<file path="src/rtl/bnn_ocr_pkg.sv">
// bnn_ocr_pkg: shared image geometry, buffer states and controller/buffer status codes
package bnn_ocr_pkg;
  localparam int IMG_BYTES = 113;
  localparam int IMG_ADDR_W = 7;
  typedef enum logic [1:0] {S_SWEEP, S_FILL, S_FULL} buf_state_t;
  localparam logic [1:0] ST_IDLE = 2'd0;
  localparam logic [1:0] ST_BUSY = 2'd1;
  localparam logic [1:0] ST_DONE = 2'd2;
  localparam logic [1:0] ST_ERROR = 2'd3;
endpackage

</file>
<file path="src/rtl/image_buffer_ram.sv">
// image_buffer_ram: simple dual-port RAM, one write port and one registered read port
module image_buffer_ram #(
  parameter int DEPTH = 113,
  parameter int ADDR_W = 7,
  parameter int DATA_W = 8
) (
  input  logic              clk,
  input  logic              rst_n,
  input  logic              we,
  input  logic [ADDR_W-1:0] waddr,
  input  logic [DATA_W-1:0] wdata,
  input  logic              re,
  input  logic [ADDR_W-1:0] raddr,
  output logic [DATA_W-1:0] rdata
);
  logic [DATA_W-1:0] mem [DEPTH];
  logic [DATA_W-1:0] rdata_q, rdata_d;
  // addresses past the image read as zero rather than whatever the array holds
  always_comb rdata_d = !re ? rdata_q : ({1'b0, raddr} < (ADDR_W+1)'(DEPTH)) ? mem[raddr] : '0;
  always_ff @(posedge clk) if (we) mem[waddr] <= wdata;
  always_ff @(posedge clk or negedge rst_n) begin
    if (!rst_n) rdata_q <= '0;
    else rdata_q <= rdata_d;
  end
  assign rdata = rdata_q;
endmodule

</file>
<file path="src/rtl/image_buffer.sv">
// image_buffer: handshaken sequential image store with zeroing sweep and registered read port
module image_buffer
  import bnn_ocr_pkg::*;
#(
  parameter int IMG_BYTES = bnn_ocr_pkg::IMG_BYTES,
  parameter int ADDR_W = bnn_ocr_pkg::IMG_ADDR_W,
  parameter int DATA_W = 8
) (
  input  logic              clk,
  input  logic              rst_n,
  input  logic              buffer_write_request,
  input  logic [DATA_W-1:0] buffer_write_data,
  output logic              buffer_write_ready,
  output logic              write_ack,
  input  logic              clear,
  output logic              buffer_full,
  output logic              buffer_empty,
  output logic [ADDR_W:0]   wr_count,
  input  logic              bnn_rd_en,
  input  logic [ADDR_W-1:0] bnn_rd_addr,
  output logic [DATA_W-1:0] bnn_rd_data,
  output logic              bnn_rd_valid
);
  buf_state_t state_q, state_d;
  logic [ADDR_W-1:0] sweep_ptr_q, sweep_ptr_d;
  logic [ADDR_W:0] wr_ptr_q, wr_ptr_d;
  logic clear_q, ack_q, ack_d, full_q, full_d, empty_q, empty_d, rd_valid_q;
  logic clear_rise, accept, sweeping, ram_we;
  logic [ADDR_W-1:0] ram_waddr;
  logic [DATA_W-1:0] ram_wdata;
  // only a rising clear restarts the sweep; a held clear just blocks writes
  always_comb begin
    sweeping = state_q == S_SWEEP;
    clear_rise = clear && !clear_q;
    buffer_write_ready = state_q == S_FILL && !clear && !ack_q;
    accept = buffer_write_request && buffer_write_ready;
    state_d = clear_rise ? S_SWEEP
            : (sweeping && sweep_ptr_q == ADDR_W'(IMG_BYTES - 1)) ? S_FILL
            : (accept && wr_ptr_q == (ADDR_W+1)'(IMG_BYTES - 1)) ? S_FULL
            : state_q;
    sweep_ptr_d = clear_rise ? '0 : sweeping ? sweep_ptr_q + 1'b1 : sweep_ptr_q;
    wr_ptr_d = clear_rise ? '0 : accept ? wr_ptr_q + 1'b1 : wr_ptr_q;
    ack_d = accept;
    full_d = state_d == S_FULL;
    empty_d = state_q == S_FILL && state_d == S_FILL && wr_ptr_d == '0;
    ram_we = sweeping || accept;
    ram_waddr = sweeping ? sweep_ptr_q : wr_ptr_q[ADDR_W-1:0];
    ram_wdata = sweeping ? '0 : buffer_write_data;
  end
  always_ff @(posedge clk or negedge rst_n) begin
    if (!rst_n) begin
      state_q <= S_SWEEP;
      sweep_ptr_q <= '0;
      wr_ptr_q <= '0;
      clear_q <= 1'b0;
      ack_q <= 1'b0;
      full_q <= 1'b0;
      empty_q <= 1'b0;
      rd_valid_q <= 1'b0;
    end else begin
      state_q <= state_d;
      sweep_ptr_q <= sweep_ptr_d;
      wr_ptr_q <= wr_ptr_d;
      clear_q <= clear;
      ack_q <= ack_d;
      full_q <= full_d;
      empty_q <= empty_d;
      rd_valid_q <= bnn_rd_en;
    end
  end
  image_buffer_ram #(.DEPTH(IMG_BYTES), .ADDR_W(ADDR_W), .DATA_W(DATA_W)) u_ram (
    .clk(clk),
    .rst_n(rst_n),
    .we(ram_we),
    .waddr(ram_waddr),
    .wdata(ram_wdata),
    .re(bnn_rd_en),
    .raddr(bnn_rd_addr),
    .rdata(bnn_rd_data)
  );
  assign write_ack = ack_q;
  assign buffer_full = full_q;
  assign buffer_empty = empty_q;
  assign wr_count = wr_ptr_q;
  assign bnn_rd_valid = rd_valid_q;
endmodule
</file>
<file path="config.mk">
export PLATFORM = asap7
export DESIGN_NAME = image_buffer
export DESIGN_NICKNAME = d
export VERILOG_FILES = /design/src/rtl/bnn_ocr_pkg.sv /design/src/rtl/image_buffer_ram.sv /design/src/rtl/image_buffer.sv
export SDC_FILE = /design/constraint.sdc
export NUM_CORES = 1
export LEC_CHECK = 0
export BUFFER_PORTS_ARGS = -buffer_cell BUFx2_ASAP7_75t_R
export CAP_MARGIN = 20
export CORE_MARGIN = 1.2
export CORE_UTILIZATION = 40
export CORNER = WC
export DETAILED_ROUTE_END_ITERATION = 8
export GPL_TIMING_DRIVEN = 1
export PLACE_DENSITY = 0.61
export SLEW_MARGIN = 20
export SYNTH_ARGS = -nofsm -noshare
export SYNTH_HDL_FRONTEND = slang
export SYNTH_HIERARCHICAL = 1
export SYNTH_MINIMUM_KEEP_SIZE = 0
export SYNTH_SLANG_ARGS = --single-unit
</file>
<file path="constraint.sdc">
# times in ps, capacitances in fF
create_clock -name clk -period 780 [get_ports clk]
set_input_delay 156 -clock clk [delete_from_list [all_inputs] [get_ports clk]]
set_output_delay 156 -clock clk [all_outputs]
set_load 2 [all_outputs]
</file>
==> flow_summary.toml, run 1 <==
[grt]
grt_max_degree = 75
gr-usage-all-layers_pct = 9.513
first_global_vias = 35970
grt_overflow = 0
grt_first_pass_wirelength_mm = 21.76

[clocking]
clock-root-buffer = "BUFx8"
cts_sinks = 934
path_clk_slew_ps = 25
clock_latency_ps = 161
cts_max_path_buffers = 3
post-cts-setup-buffers = 0
cts_buffers = 54
cts_tree = "built"
htree_levels = 2

[sta]
fin_worst_skew_ps = 20.92
setup_viol = 0
hold_viol = 0
fmax_mhz = 1381
final.setup.worst_slack_ps = 56.10
maxSlewViolCount = 0
hold-worst-slack_ps = 29.78
fin_crit_sh_pct = 92.81
layout_min_cycle_time_ps = 723.9
relSlewSlack_pct = 20.47
fin_setup_tns_ps = 0
tightest_slew_ps = 254.5
rsz0062_at_grt = "no"

[worst_setup_path]
worst_setup_path_start_kind = "register"
worstPathArrival_ps = 867
crit_type = "register to register"
setup.worst_path.end_class = "register"
worstReg2RegStart = "state_q[1]$_DFF_PN0_"
r2r-end = "u_ram/mem[90][7]$_DFFE_PP_"
worstPathRequired_ps = 923
worstSetupStartpoint = "state_q[1]$_DFF_PN0_"
rrSetupSlack_ps = 56
ff2ff_path_depth = 8
critical_path_peak_fanout = 16

[synth]
synth_most_common_cell = "DFFHQNx1"
syn_avg_cell_area_um2 = 0.1296
ys_ff_latch = 934
synth-seq-area-share_pct = 42.38
syn_area_um2 = 648.8
async_reset_ff_share_pct = 3.212
yosys-top-cells-count = "DFFHQNx1 (904), AO21x1 (801), NOR2x1 (721)"
synth_area_leaders = "DFFHQNx1 (41%), AO21x1 (11%), NOR2x1 (9.7%)"
yosysTopAreaCellShare_pct = 40.63
synth_top_area_cell = "DFFHQNx1"
synth_ff_type = "DFFHQNx1"
synthCells = 5006
synth.distinct_cells = 39
ys_warn_count = 33

[floorplan]
die_w_um = 42.67
chipHeight_um = 42.67
rows = 148
design.core.area_mm2 = 0.001608
dieArea_mm2 = 0.001821
io-pin-count = 41
start_util_pct = 40.36

[worst_hold_path]
hp-class = "input port to async pin"

[layout]
finalNetCount = 4822
fillerInstances = 7627
antenna_cells = 0
synthToLayoutAreaGrowth_pct = 2.081
layout-drive-gt1-share_pct = 21.23
final_cells = 5218

[detailed_routing]
drc_errors = 0
final_antenna_net_count = 0
wl_mm = 14.82
drtIter0Drc = 1087
wire_per_inst_um = 2.841
vias = 42550
firstDrtPassIters = 4
via_per_inst = 8.154

[power]
ir_drop_mv = 1.945
p_int_uw = 2033
power_switching_uw = 706.7
p_seq_share_pct = 51.2
p_comb_share_pct = 17.0
p_sw_share_pct = 25.72
pwr_density_cell_mw_per_mm2 = 4148
pwr-share-clk_pct = 31.8
p_leak_uw = 7.883

[place]
dpl_worst_slack_ps = 8.809
gp_congestion = 0.5699
port-buffer-count = 40
dp.cells = 5112
dpl.hpwl_mm = 9.278

[flow_run]
drv_cap = 0

[run_status]
status = "finished, final reports clean"
[layer usage]
metal	up-vias	wire length, um	global-route usage, %	part of all wire, %
M6	0	12	0	0.081
M7	-	0	0	0
M2	24170	6366	24.32	43
M5	10	223	1.248	1.5
M4	154	1118	1.592	7.5
M3	1921	7104	19.05	48
M1	16290	-	-	-
[cells by family (layout without fill, tap and decap cells)]
kind of cell,Yosys count,after routing,synth area share [%]
other cells,2,30,0.01348
xor+xnor,8,8,0.2023
compound gates,1658,1658,27.45
flops,934,934,42.38
buf+inv,812,625,8.362
simple gates,1592,1592,21.59
[flip-flops by register name, summed over array words and instances, names as in the netlist]
register,count
u_ram/mem,904
clear_q,1
write_ack,1
bnn_rd_valid,1
state_q,2
buffer_empty,1
u_ram/rdata,8
sweep_ptr_q,7
buffer_full,1
wr_count,8
[per-stage QoR]
step	area, um2	power [uW]	util, %
detailed placement	638.1	1907	39.69
global placement	638.1	1906	39.69
global route	662.3	2818	41.20
floorplan	650.0	1851	-
CTS	661.9	2756	41.18
finish	662.3	2747	41.20
[final cells by class]
class                           count  area, um2  share of cell area (%)
Clock buffer                       92      22.29                   3.366
Clock inverter                      9      1.385                  0.2091
Inverter                          358      16.04                   2.422
Multi-Input combinational cell   3258      319.7                   48.26
Sequential cell                   934      275.0                   41.52
Tap cell                          371      10.82                   1.633
Tie cell                           30      1.312                  0.1981
Timing Repair Buffer              166      15.82                   2.389
[timing repair]
action | in CTS | in global routing
endpoints found under the hold margin | 7 | 0
hold buffers | 3 | 0
endpoints found under the setup margin | 0 | 16
gates resized for setup | 0 | 3
[critical path: stages, from the launching register on]
cell and delay, ps:
DFFASRHQNx1 150, NAND2x2 86, AOI21x1 53, INVx1 31, AND2x2 68, AND3x1 124
AND2x2 107, NOR2x1 32, AO21x1 37
[cells in the final DEF, fill, tap and decap left out, drive strengths merged, types with 6 or more instances in the layout]
master	netlist	final
DFFHQN	904	904
AO21	801	801
NOR2	721	721
NAND2	476	476
INV	358	365
OA211	291	291
BUF	454	258
OA21	194	194
OAI21	165	165
AND3	140	140
OR2	115	115
AND2	107	107
AOI211	58	58
AOI221	46	46
AO221	40	40
DFFASRHQN	30	30
TIEHI	2	30
AOI21	23	23
OA221	16	16
OA33	16	16
OR5	11	11
AND4	9	9
AO32	8	8
XNOR2	8	8
OR3	6	6
[worst max path at each step]
stage / cells past startpoint / end
2_1_floorplan: 13 / u_ram/mem[111][5]$_DFFE_PP_
3_3_place_gp: 8 / u_ram/mem[95][1]$_DFFE_PP_
3_5_place_dp: 8 / u_ram/mem[95][2]$_DFFE_PP_
4_1_cts: 8 / u_ram/mem[95][2]$_DFFE_PP_
5_1_grt: 8 / u_ram/mem[7][4]$_DFFE_PP_
6_report: 8 / u_ram/mem[90][7]$_DFFE_PP_
[power groups by stage]
stage,clock network (uW),logic (uW),registers [uW]
3_5_place_dp,0,464,1440
4_1_cts,882,466,1410
6_report,873,467,1410
2_1_floorplan,0,414,1440
5_1_grt,914,490,1410
3_3_place_gp,0,461,1440
(Power assumes the default switching activity.)
==> run 2, diff against run 1 <==
Settings changed: PLACE_DENSITY 0.61 to 0.66.
==> flow_summary.toml, run 2 (synthesized netlist as in run 1, its figures left out) <==
[run_status]
status = "finished, final reports clean"

[worst_hold_path]
min_path_cells = 2
hp-class = "input port to register"
hold_path.startpoint = "bnn_rd_en"

[place]
dpl.hpwl_mm = 9.106
dp.cells = 5117
gp_congestion = 0.5782
port-buffer-count = 40

[sta]
hold-worst-slack_ps = 33.24
hold_viol = 0
fin_worst_skew_ps = 22.03
fin_crit_sh_pct = 95.83
fin_setup_tns_ps = 0
layout_min_cycle_time_ps = 747.5
rsz0062_at_grt = "no"
fmax_mhz = 1338
setup_viol = 0
maxSlewViolCount = 0
tightest_slew_ps = 248.3
relSlewSlack_pct = 22.41

[detailed_routing]
final_antenna_net_count = 0
drtIter0Drc = 1119
vias = 42460
wl_m2_mm = 5.946
via_per_inst = 8.132
wl_m4_mm = 1.247
firstDrtPassIters = 4
wire_per_inst_um = 2.733
wl_mm = 14.27
drc_errors = 0
route.m3.wl_mm = 6.829

[worst_setup_path]
worstSetupStartpoint = "state_q[1]$_DFF_PN0_"
r2r-end = "u_ram/mem[111][4]$_DFFE_PP_"
cp_slowest_stage_delay_ps = 145
crit_chain = "NAND2x1 -> AOI21x1 -> INVx1 -> AND2x2 -> AND3x1 -> NAND2x2 -> NAND2x1 -> OA21x2"
endpoint = "u_ram/mem[111][4]$_DFFE_PP_"
worstPathRequired_ps = 908
rrSetupSlack_ps = 33
worstReg2RegStart = "state_q[1]$_DFF_PN0_"
critical_path_peak_fanout = 16
setup.worst_path.end_class = "register"
crit_family = "simple AND/OR/NAND/NOR gates"
crit_type = "register to register"
crit_buf_inv = 1
critPathSlowestCell = "DFFASRHQNx1"
ff2ff_path_depth = 8
crit_cells = 8
cpMostUsedCell = "NAND2x1"
worst_setup_path_start_kind = "register"
worstPathArrival_ps = 875

[layout]
largest_register_ff_count = 904
final_common_cell = "DFFHQNx1"
final_cell_mix = "DFFHQNx1 (904), AO21x1 (801), NOR2x1 (721), NAND2x1 (475), INVx1 (351)"
layout-drive-gt1-share_pct = 21.24
antenna_cells = 0
regMostFlops = "u_ram/mem"
regArea_um2 = 275.0
synthToLayoutAreaGrowth_pct = 2.299
multi_input_area_um2 = 319.5
finalNetCount = 4825
final_cells = 5221
fillerInstances = 7425

[clocking]
cts_max_path_buffers = 3
post-cts-setup-buffers = 0
cts_tree = "built"
clock_latency_ps = 160
htree_levels = 2
clock-root-buffer = "BUFx8"
cts_sinks = 934
cts_buffers = 53
path_clk_slew_ps = 25

[flow_run]
drv_cap = 0

[power]
power.total_uw = 2766
pwr_density_cell_mw_per_mm2 = 4167
p_leak_uw = 7.950
p_comb_share_pct = 16.8
p_seq_share_pct = 50.9
ir_drop_mv = 2.120
p_sw_share_pct = 25.62
pwr-share-clk_pct = 32.3
power_switching_uw = 708.6
p_int_uw = 2049

[grt]
gr-usage-all-layers_pct = 9.137
first_global_vias = 36340
grt_first_pass_wirelength_mm = 21.17
grt_overflow = 0
grt_max_degree = 83

[floorplan]
die_w_um = 42.67
rows = 148
design.core.area_mm2 = 0.001608
dieArea_mm2 = 0.001821
chipHeight_um = 42.67
start_util_pct = 40.36
io-pin-count = 41
-- run 2: cell types whose count changed in the layout (fill, tap and decap cells not counted), sizes merged --
cell	before	now
INV	365	374
BUF	258	253
CKINVDC	2	1
-- run 2: how the worst min path moves through the flow --
stage | end | slack (ps)
after floorplan | u_ram/mem[111][0]$_DFFE_PP_ | 94
after global placement | u_ram/mem[101][6]$_DFFE_PP_ | 96
after detailed placement | u_ram/mem[101][1]$_DFFE_PP_ | 96
after CTS | bnn_rd_valid$_DFF_PN0_ | 18
after global routing | bnn_rd_valid$_DFF_PN0_ | 17
final | bnn_rd_valid$_DFF_PN0_ | 33
-- run 2: layout make-up --
cell class	instances	area share, %
tap	371	1.630
clock buffer	83	3.394
tie	30	0.1977
sequential	934	41.43
inverter	358	2.416
multi-input combinational	3258	48.14
timing repair buffer	170	2.509
clock inverter	17	0.2790
-- run 2: per-stage QoR --
stage	setup WS, ps	util, %	instance area [um2]
global placement	32.78	39.71	638.4
global route	3.289	41.29	663.7
CTS	7.812	41.24	662.9
floorplan	129.3	-	650.0
finish	32.54	41.29	663.7
detailed placement	18.98	39.71	638.4
-- run 2: what timing repair did --
item / 4_1_cts / 5_1_grt
hold buffers: 2 / 0
resized for setup: 0 / 1
hold endpoints to repair: 2 / 0
endpoints found under the setup margin: 0 / 8
-- run 2: power groups by stage --
stage	clock, uW	sequential (uW)	combinational [uW]
after detailed placement	0	1440	459
after global routing	934	1410	486
after floorplan	0	1440	414
final	894	1410	464
after CTS	900	1410	461
after global placement	0	1440	457
-- run 2: layer usage --
layer | up-vias | track usage (%) | share of wire [%]
M1 | 16300 | - | -
M5 | 3 | 1.113 | 1.6
M4 | 150 | 1.571 | 8.7
M2 | 23790 | 23.04 | 42
M6 | 2 | 0 | 0.056
M3 | 2212 | 18.60 | 48
M7 | - | 0 | 0
==> run 3, diff against run 2 <==
Settings changed: CORE_UTILIZATION 40 to 60, PLACE_DENSITY 0.66 to 0.88.
==> flow_summary.toml, run 3 (synthesized netlist as in run 1, its figures left out) <==
[run_status]
status = "finished, final reports clean"

[floorplan]
die_w_um = 35.28
design.core.area_mm2 = 0.001073
rows = 121
start_util_pct = 60.49
io-pin-count = 41
chipHeight_um = 35.28
dieArea_mm2 = 0.001245

[worst_setup_path]
worstReg2RegStart = "state_q[1]$_DFF_PN0_"
crit_chain = "BUFx2 -> INVx1 -> OR5x1 -> NAND2x1 -> AND4x1 -> BUFx5 -> AND3x1 -> BUFx3 -> NOR2x1 -> AO21x1"
ff2ff_path_depth = 10
setup.worst_path.end_class = "register"
critical_path_peak_fanout = 16
worstPathRequired_ps = 911
worstPathArrival_ps = 838
rrSetupSlack_ps = 73
cp_slowest_stage_delay_ps = 127
crit_type = "register to register"
critPathSlowestCell = "AND4x1"
r2r-end = "u_ram/mem[53][5]$_DFFE_PP_"
worst_setup_path_start_kind = "register"
worstSetupStartpoint = "state_q[1]$_DFF_PN0_"

[detailed_routing]
drc_errors = 0
drtIter0Drc = 1146
wl_mm = 13.44
wire_per_inst_um = 2.616
vias = 43000
via_per_inst = 8.366
final_antenna_net_count = 0
firstDrtPassIters = 4

[place]
port-buffer-count = 40
dpl.hpwl_mm = 8.667
place_area_um2 = 635.8
dpl_worst_slack_ps = 86.28
gp_congestion = 0.5956

[worst_hold_path]
min_to = "clear_q$_DFF_PN0_"
hp-class = "input port to register"
min_path_cells = 1
hold_path.startpoint = "clear"

[power]
p_leak_uw = 7.861
ir_drop_mv = 4.263
pwr_density_cell_mw_per_mm2 = 4062

[clocking]
path_clk_slew_ps = 27
cts_max_path_buffers = 3
post-cts-setup-buffers = 0
clock_latency_ps = 148
cts_sinks = 934
cts_tree = "built"
clock-root-buffer = "BUFx8"
htree_levels = 2
cts_buffers = 48

[sta]
final.setup.worst_slack_ps = 72.99
fin_setup_tns_ps = 0
fin_worst_skew_ps = 17.25
layout_min_cycle_time_ps = 707.0
tightest_slew_ps = 249.7
relSlewSlack_pct = 21.98
fin_crit_sh_pct = 90.64
setup_viol = 0
rsz0062_at_grt = "no"
maxSlewViolCount = 0
hold_viol = 0
hold-worst-slack_ps = 16.80
fmax_mhz = 1414

[layout]
final_common_cell = "DFFHQNx1"
finalNetCount = 4821
fin_area_um2 = 658.0
final_cell_mix = "DFFHQNx1 (904), AO21x1 (801), NOR2x1 (721), NAND2x1 (476), INVx1 (351)"
synthToLayoutAreaGrowth_pct = 1.418
antenna_cells = 0
largest_register_ff_count = 904
regMostFlops = "u_ram/mem"
layout-drive-gt1-share_pct = 21.00
final_core_util_pct = 61.34

[flow_run]
drv_cap = 0

[grt]
grt_first_pass_wirelength_mm = 20.42
grt_overflow = 0
gr-usage-all-layers_pct = 12.64
grt_max_degree = 84
first_global_vias = 37330
## run 3: what timing repair did
item,4_1_cts,5_1_grt
resized for setup,0,0
hold buffers,0,1
hold endpoints to repair,0,1
## run 3: how the worst max path moves through the flow
stage	to	slack (ps)	cells after the start
final	u_ram/mem[53][5]$_DFFE_PP_	73	10
after CTS	u_ram/mem[87][0]$_DFFE_PP_	89	9
after detailed placement	u_ram/rdata[1]$_DFFE_PN0P_	86	8
after floorplan	u_ram/mem[111][5]$_DFFE_PP_	129	13
after global placement	u_ram/rdata[7]$_DFFE_PN0P_	88	8
after global routing	u_ram/mem[111][2]$_DFFE_PP_	59	8
## run 3: worst max-delay path: cells and delay by family (launching register included)
kind / cells / cell delay [ps]
AOI/OAI and AO/OA: 1 / 37
buffers and inverters: 4 / 223
DFF: 1 / 94
and+or+nand+nor: 5 / 331
## run 3: power breakdown
part / internal [uW] / leakage [uW] / switching, uW
Clock: 420 / 0.436 / 381
Sequential: 1320 / 2.99 / 88.4
Combinational: 243 / 4.44 / 216
## run 3: area by class of cell
cell class	instances	area, um2
tie cells	30	1.312
well taps	303	8.835
multi-input cells	3258	319.5
repair buffers	171	16.48
fillers	4869	414.6
flip-flops and latches	934	275.0
clock buffers	75	19.73
inverters	358	16.02
clock inverters	11	1.166
## run 3: layer usage
layer,GRT usage [%],wire length (um),up-vias
M4,2.804,1900,232
M3,25.62,6498,3040
M1,-,-,16280
M2,31.06,4722,23440
M5,2.135,315,6
M7,0,0,-
M6,0,7,0
## run 3: through the flow
step | cells | power (uW)
6_report | 5140 | 2673
3_5_place_dp | 5047 | 1900
5_1_grt | 5140 | 2725
2_1_floorplan | 5034 | 1851
3_3_place_gp | 5047 | 1893
4_1_cts | 5133 | 2664
